===== config.mk =====
export PLATFORM = asap7
export DESIGN_NAME = game_flow_ctrl
export DESIGN_NICKNAME = d
export VERILOG_FILES = /design/src/rtl/game_pkg.sv /design/src/rtl/key_press_det.sv /design/src/rtl/game_flow_ctrl.sv
export SDC_FILE = /design/constraint.sdc
export NUM_CORES = 1
export LEC_CHECK = 0
export BUFFER_PORTS_ARGS = -buffer_cell BUFx2_ASAP7_75t_R
export CAP_MARGIN = 10
export CORE_UTILIZATION = 40
export CORNER = BC
export DETAILED_ROUTE_END_ITERATION = 10
export HOLD_SLACK_MARGIN = 8.0
export PLACE_DENSITY_LB_ADDON = 0.15
export SYNTH_ARGS = -nofsm -noshare
export SYNTH_HDL_FRONTEND = slang
export SYNTH_SLANG_ARGS = --single-unit

===== constraint.sdc =====
# times in ps, capacitances in fF
create_clock -name frame_clk -period 710 [get_ports frame_clk]
set_clock_uncertainty 15 [all_clocks]
set_input_delay 0 -clock frame_clk [delete_from_list [all_inputs] [get_ports frame_clk]]
set_output_delay 0 -clock frame_clk [all_outputs]
set_load 10 [all_outputs]

===== src/rtl/game_pkg.sv =====
// ---------------------------------------------------------------------------
// game_pkg
// Shared definitions for the game flow sequencer:
//   - state_t       : sequencer states (S_PAUSE only with GAME_FLOW_PAUSE_EN)
//   - GS_*          : 2-bit game_state codes seen by motion and rendering
//   - KEY_ENTER/P   : USB keycodes for start and pause
//   - SCORE_*       : points per brick and the score ceiling
//   - popcount8     : counts set bits in a byte of brick flags
//   - encodeState   : maps a sequencer state onto its game_state code
// Optional feature macro: GAME_FLOW_PAUSE_EN
// ---------------------------------------------------------------------------
package game_pkg;

    typedef enum logic [2:0] {
        S_TITLE   = 3'd0,
        S_PLAY    = 3'd1,
        S_RESTART = 3'd2,
        S_DYING   = 3'd3,
        S_OVER    = 3'd4,
        S_WIN     = 3'd5
`ifdef GAME_FLOW_PAUSE_EN
        ,
        S_PAUSE   = 3'd6
`endif
    } state_t;

    localparam logic [1:0] GS_TITLE   = 2'b00;
    localparam logic [1:0] GS_PLAY    = 2'b01;
    localparam logic [1:0] GS_RESTART = 2'b10;
    localparam logic [1:0] GS_FROZEN  = 2'b11;

    localparam logic [7:0] KEY_ENTER = 8'h28;
    localparam logic [7:0] KEY_P     = 8'h13;

    localparam int SCORE_PER_BRICK = 10;
    localparam int SCORE_MAX       = 9999;

    // Number of bricks that were hit this frame, at most eight.
    function automatic logic [3:0] popcount8(input logic [7:0] v);
        logic [3:0] n;
        n = 4'd0;
        for (int i = 0; i < 8; i++) begin
            n = n + {3'b000, v[i]};
        end
        return n;
    endfunction

    // Every non-running state looks "frozen" to the motion block.
    function automatic logic [1:0] encodeState(input state_t s);
        logic [1:0] gs;
        case (s)
            S_TITLE:   gs = GS_TITLE;
            S_PLAY:    gs = GS_PLAY;
            S_RESTART: gs = GS_RESTART;
            default:   gs = GS_FROZEN;
        endcase
        return gs;
    endfunction

endpackage


===== src/rtl/key_press_det.sv =====
// ---------------------------------------------------------------------------
// key_press_det
// Turns a level keycode into a single-frame press pulse for one key. Holding
// the key produces one pulse; the pulse is combinational from the current
// keycode so the press is usable in the frame it is seen.
// Ports:
//   i_clk      frame clock
//   i_resetN   asynchronous active-low reset (clears key history)
//   i_keycode  current USB keycode
//   o_press    high for the first frame the key is down
// ---------------------------------------------------------------------------
module key_press_det
    import game_pkg::*;
#(
    parameter logic [7:0] KEY_CODE = KEY_ENTER
) (
    input  logic       i_clk,
    input  logic       i_resetN,
    input  logic [7:0] i_keycode,
    output logic       o_press
);

    logic w_keyDown;
    logic r_keyWasDown;

    assign w_keyDown = (i_keycode == KEY_CODE);

    // Remember whether the key was down last frame so a held key is seen
    // as a single press.
    always_ff @(posedge i_clk or negedge i_resetN) begin
        if (!i_resetN) begin
            r_keyWasDown <= 1'b0;
        end else begin
            r_keyWasDown <= w_keyDown;
        end
    end

    assign o_press = w_keyDown && !r_keyWasDown;

endmodule


===== src/rtl/game_flow_ctrl.sv =====
// ---------------------------------------------------------------------------
// game_flow_ctrl
// Top-level game sequencer. Owns lives, the level countdown and the score,
// and publishes game_state to the motion and rendering blocks. One clock
// cycle is one video frame.
// Ports:
//   frame_clk   frame clock (only clock)
//   reset       asynchronous active-low reset
//   keycode     current USB keycode (Enter starts, P pauses when enabled)
//   ball_y      player Y; at or below DEATH_Y the player has fallen
//   page_index  signed page of the player; GOAL_PAGE or more wins
//   blockflags  per-brick hit flags; rising bits score in PLAY
//   game_state  00 TITLE, 01 PLAY, 10 RESTART, 11 FROZEN
//   lives       remaining lives
//   time_left   level seconds remaining
//   score       0..9999
//   game_over   high while in OVER
//   level_won   high while in WIN
// Optional feature macro: GAME_FLOW_PAUSE_EN (P toggles a pause in PLAY)
// ---------------------------------------------------------------------------
module game_flow_ctrl
    import game_pkg::*;
#(
    parameter int FRAME_HZ       = 60,
    parameter int TIME_LIMIT     = 300,
    parameter int LIVES_INIT     = 3,
    parameter int DEATH_Y        = 400,
    parameter int GOAL_PAGE      = 3,
    parameter int DIE_FRAMES     = 60,
    parameter int RESTART_FRAMES = 2
) (
    input  logic        frame_clk,
    input  logic        reset,
    input  logic [7:0]  keycode,
    input  logic [9:0]  ball_y,
    input  logic [31:0] page_index,
    input  logic [7:0]  blockflags,
    output logic [1:0]  game_state,
    output logic [2:0]  lives,
    output logic [8:0]  time_left,
    output logic [13:0] score,
    output logic        game_over,
    output logic        level_won
);

    localparam int DIE_LOAD     = (DIE_FRAMES < 1) ? 1 : DIE_FRAMES;
    localparam int RESTART_LOAD = (RESTART_FRAMES < 1) ? 1 : RESTART_FRAMES;
    localparam int HOLD_MAX     = (DIE_LOAD > RESTART_LOAD) ? DIE_LOAD : RESTART_LOAD;
    localparam int HOLD_W       = $clog2(HOLD_MAX + 1);
    localparam int DIV_W        = (FRAME_HZ > 1) ? $clog2(FRAME_HZ) : 1;

    localparam logic [9:0]         DEATH_Y_V = 10'(DEATH_Y);
    localparam logic signed [31:0] GOAL_V    = 32'(GOAL_PAGE);
    localparam logic [DIV_W-1:0]   DIV_LAST  = DIV_W'(FRAME_HZ - 1);

    state_t              r_state;
    state_t              w_nextState;
    logic [HOLD_W-1:0]   r_hold;
    logic [DIV_W-1:0]    r_div;
    logic [2:0]          r_lives;
    logic [8:0]          r_timeLeft;
    logic [13:0]         r_score;
    logic [7:0]          r_flagsQ;
    logic [1:0]          r_gameState;
    logic                r_gameOver;
    logic                r_levelWon;

    logic                w_startPress;
    logic                w_holdDone;
    logic                w_fell;
    logic                w_atGoal;
    logic                w_enterRestart;
    logic                w_enterDying;
    logic [7:0]          w_rise;
    logic [14:0]         w_scoreGain;
    logic [14:0]         w_scoreSum;
    logic [13:0]         w_scoreNext;

    key_press_det #(.KEY_CODE(KEY_ENTER)) u_enterDet (
        .i_clk     (frame_clk),
        .i_resetN  (reset),
        .i_keycode (keycode),
        .o_press   (w_startPress)
    );

`ifdef GAME_FLOW_PAUSE_EN
    logic w_pausePress;

    key_press_det #(.KEY_CODE(KEY_P)) u_pauseDet (
        .i_clk     (frame_clk),
        .i_resetN  (reset),
        .i_keycode (keycode),
        .o_press   (w_pausePress)
    );
`endif

    assign w_holdDone     = (r_hold == HOLD_W'(1));
    assign w_fell         = (ball_y >= DEATH_Y_V);
    assign w_atGoal       = ($signed(page_index) >= GOAL_V);
    assign w_enterRestart = (w_nextState == S_RESTART) && (r_state != S_RESTART);
    assign w_enterDying   = (w_nextState == S_DYING) && (r_state != S_DYING);

    // Only bricks that turn on this frame score; the page-change clear drops
    // flags, which never counts.
    assign w_rise      = blockflags & ~r_flagsQ;
    assign w_scoreGain = 15'(popcount8(w_rise)) * 15'(SCORE_PER_BRICK);
    assign w_scoreSum  = {1'b0, r_score} + w_scoreGain;
    assign w_scoreNext = (w_scoreSum > 15'(SCORE_MAX)) ? 14'(SCORE_MAX) : w_scoreSum[13:0];

    // Next-state decision. In PLAY a win beats a death, and a fall plus a
    // timeout in the same frame is still a single death.
    always_comb begin
        w_nextState = r_state;
        case (r_state)
            S_TITLE: begin
                if (w_startPress) begin
                    w_nextState = S_RESTART;
                end
            end
            S_RESTART: begin
                if (w_holdDone) begin
                    w_nextState = S_PLAY;
                end
            end
            S_PLAY: begin
                if (w_atGoal) begin
                    w_nextState = S_WIN;
                end else if (w_fell || (r_timeLeft == 9'd0)) begin
                    w_nextState = S_DYING;
                end
`ifdef GAME_FLOW_PAUSE_EN
                else if (w_pausePress) begin
                    w_nextState = S_PAUSE;
                end
`endif
            end
            S_DYING: begin
                if (w_holdDone) begin
                    w_nextState = (r_lives <= 3'd1) ? S_OVER : S_RESTART;
                end
            end
            S_OVER, S_WIN: begin
                if (w_startPress) begin
                    w_nextState = S_TITLE;
                end
            end
`ifdef GAME_FLOW_PAUSE_EN
            S_PAUSE: begin
                if (w_pausePress) begin
                    w_nextState = S_PLAY;
                end
            end
`endif
            default: begin
                w_nextState = S_TITLE;
            end
        endcase
    end

    // State register plus the shared hold counter. The counter loads on entry
    // to DYING or RESTART and the state leaves when it reads 1, so a load of N
    // keeps the state for exactly N frames.
    always_ff @(posedge frame_clk or negedge reset) begin
        if (!reset) begin
            r_state <= S_TITLE;
            r_hold  <= '0;
        end else begin
            r_state <= w_nextState;
            if (w_enterDying) begin
                r_hold <= HOLD_W'(DIE_LOAD);
            end else if (w_enterRestart) begin
                r_hold <= HOLD_W'(RESTART_LOAD);
            end else if (r_hold != '0) begin
                r_hold <= r_hold - HOLD_W'(1);
            end
        end
    end

    // Level timer. Every restart gives a fresh level time and a clean divider;
    // otherwise it only runs while actually playing, so a pause keeps the
    // divider phase intact.
    always_ff @(posedge frame_clk or negedge reset) begin
        if (!reset) begin
            r_div      <= '0;
            r_timeLeft <= 9'(TIME_LIMIT);
        end else if (w_enterRestart) begin
            r_div      <= '0;
            r_timeLeft <= 9'(TIME_LIMIT);
        end else if (r_state == S_PLAY) begin
            if (r_div == DIV_LAST) begin
                r_div <= '0;
                if (r_timeLeft != 9'd0) begin
                    r_timeLeft <= r_timeLeft - 9'd1;
                end
            end else begin
                r_div <= r_div + DIV_W'(1);
            end
        end
    end

    // Lives reload when a new game starts and drop by one as the death
    // freeze ends, never going below zero.
    always_ff @(posedge frame_clk or negedge reset) begin
        if (!reset) begin
            r_lives <= 3'(LIVES_INIT);
        end else if ((r_state == S_TITLE) && w_startPress) begin
            r_lives <= 3'(LIVES_INIT);
        end else if ((r_state == S_DYING) && w_holdDone) begin
            r_lives <= (r_lives > 3'd1) ? (r_lives - 3'd1) : 3'd0;
        end
    end

    // Score accumulates only while playing, but the flag history is kept in
    // every state so bricks already lit on entry to PLAY are not rewarded.
    always_ff @(posedge frame_clk or negedge reset) begin
        if (!reset) begin
            r_score  <= '0;
            r_flagsQ <= '0;
        end else begin
            r_flagsQ <= blockflags;
            if ((r_state == S_TITLE) && w_startPress) begin
                r_score <= '0;
            end else if (r_state == S_PLAY) begin
                r_score <= w_scoreNext;
            end
        end
    end

    // Registered status outputs, computed from the state being entered so
    // they line up with the state register.
    always_ff @(posedge frame_clk or negedge reset) begin
        if (!reset) begin
            r_gameState <= GS_TITLE;
            r_gameOver  <= 1'b0;
            r_levelWon  <= 1'b0;
        end else begin
            r_gameState <= encodeState(w_nextState);
            r_gameOver  <= (w_nextState == S_OVER);
            r_levelWon  <= (w_nextState == S_WIN);
        end
    end

    assign game_state = r_gameState;
    assign lives      = r_lives;
    assign time_left  = r_timeLeft;
    assign score      = r_score;
    assign game_over  = r_gameOver;
    assign level_won  = r_levelWon;

endmodule


===== asap7_excerpts/config.mk =====
# Excerpt of asap7/config.mk
# A value set with ?= is a default, which the design's own settings replace.
export DONT_USE_CELLS          = *x1p*_ASAP7* *xp*_ASAP7*
export DONT_USE_CELLS          += SDF* ICG*
export MIN_ROUTING_LAYER       ?= M2
export MIN_CLK_ROUTING_LAYER   ?= M4
export MAX_ROUTING_LAYER       ?= M7

===== asap7_excerpts/tech.lef =====
# Excerpt of asap7/lef/asap7_tech_1x_201209.lef
LAYER M2
  TYPE ROUTING ;
  DIRECTION HORIZONTAL ;
  WIDTH 0.018 ;
  PITCH 0.045 0.036 ;
END M2
LAYER M3
  TYPE ROUTING ;
  DIRECTION VERTICAL ;
  PITCH 0.036 ;
  WIDTH 0.018 ;
END M3
LAYER M4
  TYPE ROUTING ;
  DIRECTION HORIZONTAL ;
  PITCH 0.048 ;
  WIDTH 0.024 ;
END M4
LAYER M5
  TYPE ROUTING ;
  DIRECTION VERTICAL ;
  PITCH 0.048 ;
  WIDTH 0.024 ;
END M5
LAYER M6
  TYPE ROUTING ;
  DIRECTION HORIZONTAL ;
  PITCH 0.064 ;
  WIDTH 0.032 ;
END M6
LAYER M7
  TYPE ROUTING ;
  DIRECTION VERTICAL ;
  PITCH 0.064 ;
  WIDTH 0.032 ;
  TYPE ROUTING ;
  DIRECTION VERTICAL ;
END M7
# Excerpt of asap7/lef/asap7sc7p5t_28_R_1x_220121a.lef
SITE asap7sc7p5t
  CLASS CORE ;
  SIZE 0.054 BY 0.270 ;
END asap7sc7p5t

===== asap7_excerpts/setRC.tcl =====
# Excerpt of asap7/setRC.tcl
# Resistance in kohm and capacitance in fF, per um of wire. Final timing uses extracted values instead.
set_layer_rc -layer M2 -resistance 4.62311E-02 -capacitance 1.84542E-01
set_layer_rc -layer M3 -resistance 3.63251E-02 -capacitance 1.53955E-01
set_layer_rc -layer M4 -resistance 2.03083E-02 -capacitance 1.89434E-01
set_layer_rc -layer M5 -resistance 1.93005E-02 -capacitance 1.71593E-01
set_layer_rc -layer M6 -resistance 1.18619E-02 -capacitance 1.76146E-01
set_layer_rc -layer M7 -resistance 1.25311E-02 -capacitance 1.47030E-01
set_wire_rc -signal -resistance 3.23151E-02 -capacitance 1.73323E-01
set_wire_rc -clock -resistance 5.13971E-02 -capacitance 1.44549E-01

===== asap7_excerpts/cells.lib =====
/* An excerpt, not the whole library; the values are those that the flow read. It holds, for a
   selection of cell families, the type with the most total area after synthesis of the first run.
   It also covers part of the worst setup path after synthesis of the first run. Some of that path's
   arcs have their delay table, with only the index points near the path's slews and loads. Where
   several tables fit an arc's edges, the slowest sets its delay; tables that set no delay on this
   path are left out. All files have the units and conditions of the first. Other cells, attributes
   and tables are omitted. */
/* asap7/lib/NLDM/asap7sc7p5t_AO_RVT_FF_nldm_211120.lib.gz */
library (asap7sc7p5t_AO_RVT_FF_nldm_211120) {
  delay_model : table_lookup;
  capacitive_load_unit (1,ff);
  leakage_power_unit : "1pW";
  time_unit : "1ps";
  voltage_unit : "1V";
  nom_temperature : 0;
  nom_voltage : 0.77;
  operating_conditions (PVT_0P77V_0C) {
    process : 1;
    temperature : 0;
    voltage : 0.77;
  }
  lu_table_template (delay_template_7x7_x1) {
    variable_1 : input_net_transition;
    variable_2 : total_output_net_capacitance;
  }
  cell (AOI211x1_ASAP7_75t_R) {
    area : 0.17496;
    pin (Y) {
      direction : output;
      function : "(!A1 * !B * !C) + (!A2 * !B * !C)";
      timing () {
        related_pin : "A1";
        timing_sense : negative_unate;
        timing_type : combinational;
        cell_rise (delay_template_7x7_x1) {
          index_1 ("5, 10, 20");
          index_2 ("2.88, 5.76, 11.52");
          values ( \
            "17.8392, 28.7096, 50.4211", \
            "18.9114, 29.787, 51.5153", \
            "20.75, 31.6366, 53.372" \
          );
        }
      }
    }
    pin (A1) {
      direction : input;
      capacitance : 0.91577;
    }
    pin (A2) {
      direction : input;
      capacitance : 0.997;
    }
    pin (B) {
      direction : input;
      capacitance : 0.975073;
    }
    pin (C) {
      direction : input;
      capacitance : 1.05968;
    }
  }
}
/* asap7/lib/NLDM/asap7sc7p5t_INVBUF_RVT_FF_nldm_220122.lib.gz */
library (asap7sc7p5t_INVBUF_RVT_FF_nldm_211120) {
  lu_table_template (delay_template_7x7_x1) {
    variable_1 : input_net_transition;
    variable_2 : total_output_net_capacitance;
  }
  cell (INVx1_ASAP7_75t_R) {
    area : 0.04374;
    leakage_power () {
      value : 32.6162;
    }
    pin (Y) {
      direction : output;
      function : "!A";
      timing () {
        related_pin : "A";
        timing_sense : negative_unate;
        timing_type : combinational;
        cell_fall (delay_template_7x7_x1) {
          index_1 ("10, 20, 40, 80");
          index_2 ("0.72, 1.44, 2.88, 5.76");
          values ( \
            "5.91043, 7.93671, 11.3697, 17.9746", \
            "7.4414, 10.1602, 14.3589, 21.2492", \
            "9.35102, 13.0167, 18.6943, 27.2499", \
            "11.6061, 16.525, 24.021, 35.6269" \
          );
        }
      }
    }
    pin (A) {
      direction : input;
      capacitance : 0.683716;
    }
  }
}
/* asap7/lib/NLDM/asap7sc7p5t_OA_RVT_FF_nldm_211120.lib.gz */
library (asap7sc7p5t_OA_RVT_FF_nldm_211120) {
  cell (OA21x2_ASAP7_75t_R) {
    area : 0.10206;
    leakage_power () {
      value : 118.393;
    }
    pin (Y) {
      direction : output;
      function : "(A1 * B) + (A2 * B)";
    }
    pin (A1) {
      direction : input;
      capacitance : 0.618357;
    }
    pin (A2) {
      direction : input;
      capacitance : 0.64849;
    }
    pin (B) {
      direction : input;
      capacitance : 0.636321;
    }
  }
}
/* asap7/lib/NLDM/asap7sc7p5t_SIMPLE_RVT_FF_nldm_211120.lib.gz */
library (asap7sc7p5t_SIMPLE_RVT_FF_nldm_250407) {
  lu_table_template (delay_template_7x7) {
    variable_1 : input_net_transition;
    variable_2 : total_output_net_capacitance;
  }
  cell (AND2x2_ASAP7_75t_R) {
    area : 0.08748;
    cell_leakage_power : 91.3895;
    leakage_power () {
      value : 91.3895;
    }
    pin (Y) {
      direction : output;
      function : "(A * B)";
    }
    pin (A) {
      direction : input;
      capacitance : 0.565527;
    }
    pin (B) {
      direction : input;
      capacitance : 0.577011;
    }
  }
  cell (FAx1_ASAP7_75t_R) {
    area : 0.20412;
    pin (CON) {
      direction : output;
      function : "(!A * !B) + (!A * !CI) + (!B * !CI)";
      timing () {
        related_pin : "B";
        timing_sense : negative_unate;
        timing_type : combinational;
        when : "(A * !CI)";
        cell_fall (delay_template_7x7) {
          index_1 ("10, 20");
          index_2 ("0.72, 1.44, 2.88");
          values ( \
            "13.5649, 16.6264, 22.5406", \
            "16.4631, 19.5495, 25.5166" \
          );
        }
      }
    }
    pin (SN) {
      direction : output;
      function : "(A * B * !CI) + (A * !B * CI) + (!A * B * CI) + (!A * !B * !CI)";
    }
    pin (A) {
      direction : input;
      capacitance : 2.04328;
    }
    pin (B) {
      direction : input;
      capacitance : 2.24198;
    }
    pin (CI) {
      direction : input;
      capacitance : 1.65129;
    }
  }
  cell (OR4x2_ASAP7_75t_R) {
    area : 0.11664;
    pin (Y) {
      direction : output;
      function : "(A) + (B) + (C) + (D)";
      timing () {
        related_pin : "C";
        timing_sense : positive_unate;
        timing_type : combinational;
        cell_fall (delay_template_7x7) {
          index_1 ("20, 40, 80");
          index_2 ("1.44, 2.88");
          values ( \
            "33.772, 37.0467", \
            "37.1491, 40.4303", \
            "42.4906, 45.891" \
          );
        }
      }
    }
    pin (A) {
      direction : input;
      capacitance : 0.656953;
    }
    pin (B) {
      direction : input;
      capacitance : 0.61397;
    }
    pin (C) {
      direction : input;
      capacitance : 0.611683;
    }
    pin (D) {
      direction : input;
      capacitance : 0.629715;
    }
  }
  cell (XNOR2x2_ASAP7_75t_R) {
    area : 0.16038;
    cell_leakage_power : 154.365;
    leakage_power () {
      value : 154.365;
    }
    pin (Y) {
      direction : output;
      function : "(A * B) + (!A * !B)";
    }
    pin (A) {
      direction : input;
      capacitance : 1.08224;
    }
    pin (B) {
      direction : input;
      capacitance : 1.01434;
    }
  }
}
/* asap7/lib/NLDM/asap7sc7p5t_SEQ_RVT_FF_nldm_220123.lib */
library (asap7sc7p5t_SEQ_RVT_FF_nldm_220123) {
  cell (DFFASRHQNx1_ASAP7_75t_R) {
    area : 0.37908;
    leakage_power () {
      value : 190.671;
    }
    pin (QN) {
      direction : output;
      function : "IQN";
    }
    pin (CLK) {
      direction : input;
      capacitance : 0.503152;
    }
    pin (D) {
      direction : input;
      capacitance : 0.623429;
    }
    pin (RESETN) {
      direction : input;
      capacitance : 0.802909;
    }
    pin (SETN) {
      direction : input;
      capacitance : 1.16446;
    }
    ff (IQN,IQNN) {
      clear : "!SETN";
      clocked_on : "CLK";
      next_state : "!D";
      preset : "!RESETN";
    }
  }
}

**Yosys cells after proc, flatten, opt, wreduce, memory -nomap -nowiden**

Cells that the tools add are included.

- Register bits: 54
- Input port bits: 60
- Output and inout port bits: 30
- Word-level logic and storage cells: 91

- $add $sub $neg: 12
- $mul: 1
- Order comparisons: 5
- Equal/unequal tests: 15
- Multiplexer cells: 25
- Bitwise operators: 2
- Reductions and logical operators: 20

Operators by type and width:

| operator | count |
|---|---|
| 2-to-1 mux 14 bit | 3 |
| 2-to-1 mux 6 bit | 6 |
| 2-to-1 mux 9 bit | 4 |
| greater-or-equal comparator 32 x 3 -> 1 bit, second input constant | 1 |
| 2-to-1 mux 3 bit | 10 |
| adder 4 x 1 -> 4 bit | 4 |
| adder 14 x 8 -> 15 bit | 1 |
| greater-than comparator 15 x 14 -> 1 bit, second input constant | 1 |
| one-hot mux 3 bit (5 select lines) | 1 |
| equality test 3 x 2 -> 1 bit, second input constant | 4 |
| equality test 3 bit, second input constant | 4 |
| greater-or-equal comparator 10 x 9 -> 1 bit, second input constant | 1 |
| nonzero test 2 bit | 5 |
| logical NOT 9 bit | 1 |
| nonzero test 9 bit | 1 |
| subtractor 9 x 1 -> 9 bit, second input constant | 1 |
| bitwise AND 8 bit | 1 |
| equality test 8 x 6 -> 1 bit, second input constant | 1 |
| inverter 8 bit | 1 |
| multiplier 4 x 3 -> 7 bit, second input constant | 1 |
| adder 6 x 1 -> 6 bit, second input constant | 1 |
| equality test 3 x 1 -> 1 bit, second input constant | 2 |
| equality test 6 x 1 -> 1 bit, second input constant | 1 |
| equality test 6 bit, second input constant | 1 |
| other kinds (17) | 23 |

**Longest topological paths before layout**

Gate-level depths: netlist of the first run.

- Depth in word-level cells: 15
- Gate-level depth with buffers: 21
- Mapped depth without buffers: 20

**Cells and area by module**

A second synthesis of the first run with hierarchy kept.

- Cells, all modules: 361
- Area total of the unflattened synthesis: 51.220 µm²

By module, submodules not included:

| module | times used | cells an instance | area each (µm²) | seq. area each (µm²) |
|---|---|---|---|---|
| game_flow_ctrl | 1 | 352 | 50.272 | 20.091 |
| key_press_det | 1 | 9 | 0.948 | 0.379 |

**Worst setup path before layout of the first run**

No wires, ideal clock.

- Path kind: reg2reg
- Start point: reg r_flagsQ[1]
- End point: reg r_score[2], in the netlist score[2]
- Setup time: 14.9 ps
- Data arrival time: 581.5 ps
- Required time: 680.1 ps
- Path slack: 98.6 ps
- Cell stages (with the launch flop): 22
- Path buffers: 2
- Period minus slack after synthesis: 611.4 ps
- Cell sequence: DFFASRHQNx1 -> AND2x2 -> FAx1 -> INVx1 -> FAx1 -> INVx1 -> FAx1 -> BUFx3 -> NOR2x1 -> INVx1 -> FAx1 -> XOR2x2 -> OR4x2 -> OA211x2 -> BUFx3 -> FAx1 -> AOI221x1 -> OR3x2 -> XNOR2x1 -> AND2x2 -> AOI211x1 -> AO221x2

- Word-level cells in the longest chain between the ends: 15

RTL lines:

| element | line | source |
|---|---|---|
| start: declaration | game_flow_ctrl.sv:63 | `logic [7:0] r_flagsQ;` |
| start signal: assignment | game_flow_ctrl.sv:220 | `r_flagsQ <= blockflags;` |
| inverter 8 bit * | game_flow_ctrl.sv:105 | `assign w_rise = blockflags & ~r_flagsQ;` |
| bitwise AND 8 bit * | game_flow_ctrl.sv:105 |  |
| adder 1 x 1 -> 2 bit * | game_pkg.sv:43 | `n = n + {3'b000, v[i]};` |
| adder 2 x 1 -> 3 bit * | game_pkg.sv:43 |  |
| adder 3 x 1 -> 4 bit * | game_pkg.sv:43 |  |
| adder 4 x 1 -> 4 bit * (4 in series) | game_pkg.sv:43 |  |
| multiplier 4 x 3 -> 7 bit * | game_flow_ctrl.sv:106 | `assign w_scoreGain = 15'(popcount8(w_rise)) * 15'(SCORE_PER_BRICK);` |
| adder 14 x 8 -> 15 bit * | game_flow_ctrl.sv:107 | `assign w_scoreSum = {1'b0, r_score} + w_scoreGain;` |
| greater-than comparator 15 x 14 -> 1 bit | game_flow_ctrl.sv:108 | `assign w_scoreNext = (w_scoreSum > 15'(SCORE_MAX)) ? 14'(SCORE_MAX) : w_scoreSum[13:0];` |
| 2-to-1 mux 14 bit * | game_flow_ctrl.sv:108 |  |
| 2-to-1 mux 14 bit * | game_flow_ctrl.sv:223 | `end else if (r_state == S_PLAY) begin` |
| 2-to-1 mux 14 bit * | game_flow_ctrl.sv:221 | `if ((r_state == S_TITLE) && w_startPress) begin` |
| end signal: assignment | game_flow_ctrl.sv:224 | `r_score <= w_scoreNext;` |
| end: declaration | game_flow_ctrl.sv:62 | `logic [13:0] r_score;` |

Mark *: on every way between the ends. The rest lies on a longest branch, timed or not. The select of a mux whose other input is x is not followed.
A chain may end at the register's enable or synchronous reset.

**Worst setup path in the final report of the first run**

- Start point: reg r_flagsQ[0]
- End point: reg r_score[2], in the netlist score[2]

The elaborated chain is that of the path after synthesis.

**The excerpt's cells in the synthesized netlist of the first run**

Instances and area:

| cell type | count | area (µm²) |
|---|---|---|
| DFFASRHQNx1 | 54 | 20.470 |
| INVx1 | 60 | 2.624 |
| AND2x2 | 24 | 2.100 |
| OA21x2 | 18 | 1.837 |
| XNOR2x2 | 11 | 1.764 |
| FAx1 | 7 | 1.429 |
| AOI211x1 | 3 | 0.525 |
| OR4x2 | 3 | 0.350 |
| other types (35) | 174 | 18.269 |
| all cells | 354 | 49.368 |

**Worst setup path after synthesis of the first run, arc by arc**

No wires, ideal clock.

- Path kind: reg2reg
- Launch clock arrival: 0.0 ps

Arc by arc:

| cell type | timing arc | transitions | slew at the input (ps) | load capacitance (fF) | arc delay (ps) | output arrival (ps) |
|---|---|---|---|---|---|---|
| DFFASRHQNx1 | CLK -> QN | rise -> fall | 0.0 | 0.55 | 34.1 | 34.1 |
| AND2x2 | A -> Y | fall -> fall | 13.3 | 2.24 | 18.8 | 52.9 |
| FAx1 | B -> CON | fall -> rise | 9.2 | 2.30 | 24.5 | 77.4 |
| FAx1 | CON -> SN | rise -> fall | 41.3 | 0.68 | 13.7 | 91.2 |
| INVx1 | A -> Y | fall -> rise | 19.3 | 2.24 | 13.8 | 105.0 |
| FAx1 | B -> CON | rise -> fall | 17.9 | 2.17 | 21.9 | 126.9 |
| FAx1 | CON -> SN | fall -> rise | 30.9 | 0.68 | 14.7 | 141.7 |
| INVx1 | A -> Y | rise -> fall | 24.9 | 1.65 | 11.5 | 153.2 |
| FAx1 | CI -> CON | fall -> rise | 14.0 | 7.19 | 50.0 | 203.2 |
| FAx1 | CON -> SN | rise -> fall | 96.7 | 0.69 | 17.8 | 221.0 |
| BUFx3 | A -> Y | fall -> fall | 27.5 | 5.51 | 22.8 | 243.8 |
| NOR2x1 | A -> Y | fall -> rise | 12.9 | 1.30 | 10.2 | 254.0 |
| INVx1 | A -> Y | rise -> fall | 16.2 | 2.65 | 12.6 | 266.6 |
| FAx1 | A -> CON | fall -> rise | 16.4 | 1.99 | 23.7 | 290.3 |
| XOR2x2 | A -> Y | rise -> fall | 51.4 | 6.28 | 38.7 | 329.0 |
| OR4x2 | C -> Y | fall -> fall | 21.0 | 0.44 | 31.7 | 360.7 |
| OA211x2 | C -> Y | fall -> fall | 9.3 | 0.69 | 26.9 | 387.6 |
| BUFx3 | A -> Y | fall -> fall | 9.4 | 3.32 | 15.6 | 403.2 |
| FAx1 | B -> CON | fall -> rise | 8.9 | 2.38 | 24.8 | 428.1 |
| AOI221x1 | B2 -> Y | rise -> fall | 44.3 | 4.12 | 31.4 | 459.5 |
| OR3x2 | B -> Y | fall -> fall | 61.2 | 4.71 | 40.9 | 500.4 |
| XNOR2x1 | B -> Y | fall -> fall | 19.4 | 1.21 | 18.5 | 518.8 |
| AND2x2 | B -> Y | fall -> fall | 13.2 | 0.92 | 15.8 | 534.6 |
| AOI211x1 | A1 -> Y | fall -> rise | 6.0 | 4.08 | 22.6 | 557.2 |
| AO221x2 | C -> Y | rise -> rise | 43.2 | 0.62 | 24.3 | 581.5 |

- Data arrival time: 581.5 ps
- Required time: 680.1 ps
- Path slack: 98.6 ps

==> results.py, run 1 <==
metrics = {
    "status": {
        "status": "finished clean",
    },
    "clock_network": {
        "cts_buffer_depth": 2,
        "htreeDepth": 2,
        "cts_inserted_buffers": 5,
        "cts.sinks": 54,
        "cts_root_buffer": "BUFx4",
        "cts_hold_buf": 85,
        "cts_tree": "done",
        "post-cts-setup-buffer-count": 0,
        "insertion_delay_ps": 46,
        "cts_resized": 0,
        "clkSlewWorstSetupHoldPaths_ps": 24,
    },
    "grt": {
        "grtUsageTotal_pct": 7.97,
        "grt_pass1_vias": 4066,
        "grt_max_degree": 49,
        "grt_pass1_wl_um": 1790,
        "grt_overflow": 0,
    },
    "synthesis": {
        "synthArstFlopShare_pct": 100,
        "ys_seq_area_share_pct": 41.5,
        "synth_most_common_cell": "INVx1",
        "yosys_warnings": 1,
        "syn_inst": 354,
        "synth.ff_latch_count": 54,
        "synth_common_cells": "60 x INVx1, 54 x DFFASRHQNx1, 24 x AND2x2, 20 x AND3x1, 18 x OA21x2",
        "synthTopCellsByArea": "DFFASRHQNx1 41%, INVx1 5.3%, AND2x2 4.3%",
        "synthFlopType": "DFFASRHQNx1",
        "synthesis.area_um2": 49.4,
        "synthDominantCellAreaShare_pct": 41.5,
        "syn_area_per_cell_um2": 0.139,
        "synth.distinct_cells": 43,
        "yosys.area.top_type": "DFFASRHQNx1",
    },
    "timing": {
        "setup_tns_ps": 0,
        "period_minus_slack_ps": 641,
        "whs_ps": 9.52,
        "period_share_pct": 90.3,
        "finalHoldViolCount": 0,
        "worst_pin_slew_ps": 180,
        "setup_viol": 0,
        "relSlewSlack_pct": 43.8,
        "fmax_ghz": 1.56,
        "rsz0062_at_grt": "false",
        "slew_viol_final": 0,
    },
    "worst_setup_path": {
        "cp-end-kind": "register",
        "arrival_ps": 659,
        "worstPathRequired_ps": 728,
        "crit_path_max_fanout": 8,
        "critical_path.startpoint_type": "register",
        "critPathKind": "reg -> reg",
    },
    "routing": {
        "drt_pass1_iterations": 4,
        "drt_iter0_markers": 66,
        "drc": 0,
        "finalWirelength_um": 1070,
        "wl_m4_um": 118,
        "m2Wirelength_um": 405,
        "top_layer": "M5",
        "routed-wl-m3_um": 512,
        "routedWlPerCell_um": 1.62,
        "viasPerCell": 6.07,
        "via_count": 3987,
        "ant_nets": 0,
    },
    "floorplan": {
        "die_x_um": 13.1,
        "core-area_um2": 120,
        "io_pins": 90,
        "rows": 40,
        "die_h_um": 13.1,
        "start_util_pct": 41.3,
        "dieArea_um2": 172,
    },
    "layout": {
        "nets": 643,
        "num_antenna_cells": 0,
        "area_delta_synth_final_pct": 35.3,
        "drive_gt1_share_pct": 47.7,
    },
    "hold_path": {
        "hold_class": "in -> reg",
    },
    "pwr": {
        "vdd_drop_max_v": 0.00394,
        "p_total_w": 0.000565,
        "p_per_area_mw_per_mm2": 8460,
        "p_leak_nw": 36.0,
    },
    "place": {
        "place_hpwl_um": 744,
        "gp_congestion": 0.545,
        "portBuffers": 85,
    },
    "job": {
        "maxCapViolCount": 0,
    },
}
layout by cell type (no fill, tap or decap), drive strengths merged, types with 10 or more instances in the layout:
master / netlist / final
AND2: 24 / 24
AND3: 21 / 21
AND4: 12 / 12
AO21: 15 / 15
BUF: 9 / 176
DFFASRHQN: 54 / 54
INV: 61 / 63
NOR2: 14 / 14
OA21: 18 / 18
OAI21: 11 / 11
OR2: 13 / 13
OR3: 15 / 15
OR4: 10 / 10
TIEHI: 1 / 54
XNOR2: 13 / 13
where the power goes:
group | internal (W) | total, W | leakage (nW) | switching [W]
Combinational | 0.000145 | 0.000333 | 29.4 | 0.000188
Sequential | 0.000137 | 0.000170 | 6.06 | 0.0000331
Clock | 0.0000207 | 0.0000624 | 0.610 | 0.0000417
final timing paths:
check | startpoint | end | slack (ps) | depth (start not counted)
min in group asynchronous | reset | time_left[5] | 20 | 8
max reg2reg | r_flagsQ[0] | score[2] | 69 | 20
max | r_flagsQ[0] | score[2] | 69 | 20
max in group asynchronous | reset | score[1] | 591 | 8
min reg2reg | time_left[8] | time_left[8] | 27 | 1
min | blockflags[2] | r_flagsQ[2] | 10 | 7
stage by stage:
step           area, um^2  utilization [%]  worst slack, ps  std cells
3_5_place_dp         59.6             49.8             73.1        564
6_report             66.8             55.9             69.0        657
5_1_grt              66.8             55.9             39.7        657
4_1_cts              66.8             55.9             68.6        657
2_1_floorplan        51.7                -             98.6        407
3_3_place_gp         59.6             49.8             78.8        564
registers in the layout (all words and copies together) (netlist names):
name and count:
u_enterDet.r_keyWasDown 1, time_left 9, r_state 3, r_div 6, level_won 1, game_state 2, r_flagsQ 8, score 14
lives 3, game_over 1, r_hold 6
layout make-up:
| class | count | area [um^2] |
|---|---|---|
| Clock buffer | 5 | 0.510 |
| Clock inverter | 3 | 0.510 |
| Fill cell | 656 | 52.8 |
| Inverter | 61 | 2.71 |
| Multi-Input combinational cell | 229 | 25.4 |
| Sequential cell | 54 | 20.5 |
| Tap cell | 80 | 2.33 |
| Tie cell | 54 | 2.36 |
| Timing Repair Buffer | 171 | 12.5 |
per-layer routing:
layer / global-route usage, % / up-vias
M1: - / 1580
M3: 16.1 / 203
M4: 3.81 / 34
M5: 1.91 / 0
M7: 0 / -
M6: 0 / 0
M2: 17.3 / 2170
logic make-up (layout without fill, tap and decap cells):
group           count (synthesis)  in the layout  share of synthesized area (%)
simple gates                  127            127                           24.4
other cells                     1             54                         0.0886
xor+xnor                       18             18                           5.91
fa+ha+maj                       9              9                           3.43
compound gates                 75             75                           17.8
buf+inv                        70            240                           6.97
flops                          54             54                           41.5
critical path: stages, from the launching register on:
cell	delay, ps
DFFASRHQNx1	42
AND2x2	19
FAx1	39
INVx1	14
FAx1	38
INVx1	12
FAx1	81
NOR2x1	15
INVx1	13
FAx1	24
XOR2x2	42
XNOR2x2	30
FAx1	17
INVx1	18
FAx1	31
AOI221x1	35
OR3x2	41
XNOR2x1	20
AND2x2	16
AOI211x1	32
AO221x2	30
(Power assumes the default switching activity.)
==> run 2, diff against run 1 <==
Settings changed: CAP_MARGIN 10 to 30, CORE_UTILIZATION 40 to 55.
Clock period 710 ps to 620 ps, I/O delays scaled along.
==> run 2 against run 1 <==
Global-route usage grew 3.4 points; routed wire length grew 14%; sequential power grew 15%; first-iteration DRC count grew 110%; cell count shrank 0.46%; highest routed layer unchanged; combinational power grew 19%; largest cell class unchanged.
==> results.py, run 2 (synthesis gave the netlist of run 1 again) <==
metrics = {
    "worst_setup_path": {
        "arrival_ps": 620,
        "cp-end-kind": "register",
        "critical_path.startpoint_type": "register",
        "r2r-start": "r_flagsQ[1]",
        "cp_slowest_cell": "FAx1",
        "crit_chain": "AND2x2 -> FAx1 -> INVx1 -> FAx1 -> INVx1 -> FAx1 -> NOR2x1 -> INVx2 -> FAx1 -> XOR2x2 -> BUFx3 -> OR4x2 -> OA211x2 -> FAx1 -> AOI221x1 -> OR3x2 -> XNOR2x1 -> AND2x2 -> AOI211x1 -> BUFx6f -> AO221x2",
        "worstPathRequired_ps": 637,
        "crit_path_max_fanout": 7,
        "ff2ff_path_depth": 21,
        "max_stage_delay_ps": 57,
        "crit_start": "r_flagsQ[1]",
        "critPathKind": "reg -> reg",
        "crit_path_frequent_cell": "FAx1",
    },
    "pwr": {
        "p_leak_nw": 37.0,
        "clkPwrFrac_pct": 9.7,
        "vdd_drop_max_v": 0.00365,
        "swShare_pct": 47.1,
        "combPwrFrac_pct": 60.4,
        "p_seq_share_pct": 29.9,
        "power.switching_w": 0.000308,
        "internal-power_w": 0.000346,
        "p_per_area_mw_per_mm2": 9730,
    },
    "layout": {
        "drive_gt1_share_pct": 48.6,
        "utilization_pct": 77.9,
        "largest_register_ffs": 14,
        "nets": 652,
        "mostFrequentLayoutCells": "174 x BUFx2, 59 x INVx1, 54 x DFFASRHQNx1, 54 x TIEHIx1, 24 x AND2x2",
        "mostFrequentLayoutCell": "BUFx2",
        "register_area_um2": 20.5,
        "nFillCells": 393,
        "multiInputGateArea_um2": 25.4,
        "num_antenna_cells": 0,
        "area_delta_synth_final_pct": 36.0,
    },
    "grt": {
        "grt_overflow": 0,
        "grtUsageTotal_pct": 11.4,
        "grt_pass1_wl_um": 1960,
        "grt_pass1_vias": 4084,
        "grt_max_degree": 49,
    },
    "timing": {
        "fmax_ghz": 1.66,
        "layout_setup_ws_ps": 17.5,
        "relSlewSlack_pct": 47.1,
        "whs_ps": 7.96,
        "finalHoldViolCount": 0,
        "setup_tns_ps": 0,
        "period_share_pct": 97.2,
        "slew_viol_final": 0,
        "worst_pin_slew_ps": 169,
        "period_minus_slack_ps": 602,
        "setup_viol": 0,
    },
    "clock_network": {
        "cts.sinks": 54,
        "cts_tree": "done",
        "clkSlewWorstSetupHoldPaths_ps": 41,
        "cts_root_buffer": "BUFx2",
        "cts_inserted_buffers": 5,
        "cts_buffer_depth": 2,
        "htreeDepth": 2,
        "insertion_delay_ps": 46,
    },
    "place": {
        "place_hpwl_um": 743,
        "dp_slack_ps": 18.8,
        "portBuffers": 85,
        "gp_congestion": 0.587,
    },
    "job": {
        "maxCapViolCount": 0,
    },
    "routing": {
        "finalWirelength_um": 1220,
        "viasPerCell": 6.46,
        "via_count": 4224,
        "routed-wl-m3_um": 633,
        "wl_m4_um": 156,
        "routedWlPerCell_um": 1.86,
        "drc": 0,
        "ant_nets": 0,
        "drt_iter0_markers": 136,
        "top_layer": "M5",
        "m2Wirelength_um": 382,
        "drt_pass1_iterations": 4,
    },
    "floorplan": {
        "start_util_pct": 57.2,
        "die_x_um": 11.5,
        "dieArea_um2": 132,
        "die_h_um": 11.5,
        "rows": 34,
        "core-area_um2": 86.3,
        "io_pins": 90,
    },
    "status": {
        "status": "finished clean",
    },
    "hold_path": {
        "hold_class": "in -> async",
    },
}
## run 2: changes by cell type in the layout (fill, tap and decap cells not counted)
cell / delta
BUFx2: +4
BUFx3: +9
BUFx4: -5
BUFx6f: +1
CKINVDCx5p33: +1
CKINVDCx6p67: -1
INVx1: -1
INVx2: +1
INVx4: -1
INVx5: +1
## run 2: cell type report
type | count | share of cell area, %
Clock buffer | 5 | 0.543
Clock inverter | 3 | 0.738
Inverter | 61 | 4.06
Multi-Input combinational cell | 229 | 37.8
Sequential cell | 54 | 30.5
Tap cell | 68 | 2.95
Tie cell | 54 | 3.52
Timing Repair Buffer | 180 | 19.9
## run 2: power by group through the flow
stage               sequential, W   clock, W  combinational [W]
floorplan                0.000191          0           0.000324
global placement         0.000197          0           0.000363
detailed placement       0.000198          0           0.000368
CTS                      0.000195  0.0000631           0.000382
global route             0.000198  0.0000665           0.000409
finish                   0.000195  0.0000632           0.000395
## run 2: stage by stage
stage               instance area, um^2  instances  power [W]
floorplan                          51.7        407   0.000515
global placement                   59.3        553   0.000561
detailed placement                 59.3        553   0.000566
CTS                                66.3        645   0.000640
global route                       67.2        654   0.000674
finish                             67.2        654   0.000653
## run 2: worst max-delay path: cells and delay by family, from the launching register on
kind                       cells  cell delay [ps]
AOI/OAI and AO/OA              4               95
xor gates and xnor gates       2               50
adders and majority gates      5              182
buffers and inverters          5               73
DFF                            1               47
and+or+nand+nor                5              122
## run 2: per-layer routing
layer / global-route usage, % / vias up
M7: 0 / -
M6: 0 / 0
M5: 3.20 / 0
M4: 4.24 / 47
M3: 24.7 / 316
M2: 23.1 / 2263
M1: - / 1598
## run 2: worst paths after layout
| kind | endpoint | slack (ps) |
|---|---|---|
| min in group frame_clk | r_flagsQ[2] | 11 |
| min reg2reg | time_left[8] | 27 |
| max reg2reg | score[3] | 18 |
| min | lives[0] | 8 |
| max | score[3] | 18 |
| max in group asynchronous | r_flagsQ[2] | 511 |
## run 2: repair_timing
action,in CTS,in global routing
setup buffers,0,9
hold buffers,84,0
hold endpoints to repair,75,0
gates resized for setup,0,1
setup endpoints to repair,0,12
==> run 3, diff against run 2 <==
Clock period 620 ps to 720 ps, I/O delays scaled along.
==> run 3 against run 2 <==
Design area is 1.5% lower; flip-flop and latch count did not move; power decreased by 15%; register-to-register slack better by 18 ps; setup slack better by 18 ps; first-iteration DRC count fell by 20%; cell count shrank 1.7%; combinational power decreased by 17%; core utilization down 1.1 points; largest cell class unchanged.
==> results.py, run 3 (synthesis gave the netlist of run 1 again) <==
metrics = {
    "status": {
        "status": "finished clean",
    },
    "worst_setup_path": {
        "worstPathRequired_ps": 736,
        "arrival_ps": 701,
        "cp_slowest_cell": "FAx1",
        "cp_top_family": "adder cells",
        "crit_path_max_fanout": 8,
        "crit_buf_inv": 4,
        "critical_path.startpoint_type": "register",
        "max_stage_delay_ps": 105,
        "critPathKind": "reg -> reg",
        "crit_path_frequent_cell": "FAx1",
        "cp-end-kind": "register",
        "crit_chain": "AND2x2 -> FAx1 -> INVx1 -> FAx1 -> INVx1 -> FAx1 -> NOR2x1 -> INVx1 -> FAx1 -> XOR2x2 -> XNOR2x2 -> FAx1 -> INVx1 -> FAx1 -> AOI221x1 -> OR3x2 -> XNOR2x1 -> AND2x2 -> AOI211x1 -> AO221x2",
    },
    "layout": {
        "nets": 641,
        "mostFrequentLayoutCells": "174 x BUFx2, 60 x INVx1, 54 x DFFASRHQNx1, 54 x TIEHIx1, 24 x AND2x2",
        "multiInputGateArea_um2": 25.4,
        "utilization_pct": 76.7,
        "drive_gt1_share_pct": 47.5,
        "num_antenna_cells": 0,
        "register_area_um2": 20.5,
        "mostFrequentLayoutCell": "BUFx2",
        "nFillCells": 418,
        "largest_register_ffs": 14,
        "area_delta_synth_final_pct": 34.1,
    },
    "clock_network": {
        "cts_root_buffer": "BUFx2",
        "htreeDepth": 2,
        "cts_hold_buf": 84,
        "cts_inserted_buffers": 5,
        "insertion_delay_ps": 47,
        "cts_tree": "done",
        "cts_resized": 0,
        "clkSlewWorstSetupHoldPaths_ps": 43,
        "cts_buffer_depth": 2,
        "cts.sinks": 54,
        "post-cts-setup-buffer-count": 0,
    },
    "timing": {
        "rsz0062_at_grt": "false",
        "period_share_pct": 95.1,
        "setup_viol": 0,
        "finalHoldViolCount": 0,
        "worst_pin_slew_ps": 185,
        "period_minus_slack_ps": 685,
        "fmax_ghz": 1.46,
        "slew_viol_final": 0,
        "relSlewSlack_pct": 42.3,
        "setup_tns_ps": 0,
    },
    "floorplan": {
        "die_x_um": 11.5,
        "dieArea_um2": 132,
        "io_pins": 90,
        "die_h_um": 11.5,
        "rows": 34,
        "core-area_um2": 86.3,
        "start_util_pct": 57.2,
    },
    "pwr": {
        "p_leak_nw": 35.8,
        "p_per_area_mw_per_mm2": 8360,
        "vdd_drop_max_v": 0.00256,
    },
    "routing": {
        "via_count": 4154,
        "ant_nets": 0,
        "finalWirelength_um": 1110,
        "routedWlPerCell_um": 1.72,
        "drt_iter0_markers": 109,
        "routed-wl-m3_um": 571,
        "m2Wirelength_um": 373,
        "drt_pass1_iterations": 4,
        "drc": 0,
        "viasPerCell": 6.46,
        "wl_m4_um": 132,
    },
    "hold_path": {
        "hold_class": "in -> reg",
    },
    "grt": {
        "grt_overflow": 0,
        "grt_pass1_vias": 3983,
        "grt_max_degree": 50,
        "grt_pass1_wl_um": 1830,
        "grtUsageTotal_pct": 10.4,
    },
    "place": {
        "place_hpwl_um": 724,
        "portBuffers": 85,
        "gp_congestion": 0.589,
    },
    "job": {
        "maxCapViolCount": 0,
    },
}
==> run 3: cell types whose count changed in the layout (fill, tap and decap cells not counted), sizes merged <==
cell / delta
BUF: -11
==> run 3: final timing paths <==
| kind | slack (ps) | end | from | cells past startpoint |
|---|---|---|---|---|
| min in group asynchronous | 19 | time_left[2] | reset | 8 |
| setup / recovery | 35 | score[3] | r_flagsQ[0] | 20 |
| max in group asynchronous | 576 | lives[0] | reset | 8 |
| setup reg to reg | 35 | score[3] | r_flagsQ[0] | 20 |
| hold reg to reg | 26 | time_left[8] | time_left[8] | 1 |
| hold / removal | 11 | r_state[2] | page_index[20] | 6 |
==> run 3: final cells by class <==
cell class,instances,area share (%)
Clock buffer,5,0.551
Clock inverter,3,0.837
Inverter,61,4.10
Multi-Input combinational cell,229,38.4
Sequential cell,54,30.9
Tap cell,68,3.00
Tie cell,54,3.57
Timing Repair Buffer,169,18.6
==> run 3: tightest hold or removal path, delay by kind of cell <==
kind,cells,cell delay (ps)
AO/OA/AOI/OAI,2,34
buffers and inverters,3,32
AND/OR/NAND/NOR,1,24
==> run 3: metrics by stage <==
stage / cell area, um^2 / setup WS [ps] / instances / hold WS [ps] / total power (W)
after floorplan: 51.7 / 109 / 407 / -40.8 / 0.000443
after global placement: 59.1 / 63.3 / 551 / -13.0 / 0.000481
after detailed placement: 59.1 / 56.7 / 551 / -13.0 / 0.000485
after CTS: 66.2 / 47.0 / 643 / 10.6 / 0.000551
after global routing: 66.2 / 4.24 / 643 / 9.04 / 0.000571
final: 66.2 / 35.2 / 643 / 10.8 / 0.000554
==> run 3: metal layers <==
metal | vias up | share of wire (%) | GRT usage, %
M5 | 0 | 2.6 | 2.36
M6 | 0 | 0 | 0
M4 | 34 | 12 | 4.03
M1 | 1575 | - | -
M3 | 296 | 52 | 22.1
M2 | 2249 | 34 | 22.2
M7 | - | 0 | 0
==> run 3: power by group <==
part	leakage, nW	switching [W]	internal [W]	total [W]
Clock	0.496	0.0000430	0.0000145	0.0000575
Sequential	6.06	0.0000328	0.000135	0.000168
Combinational	29.2	0.000186	0.000142	0.000328
Total	35.8	0.000262	0.000291	0.000554
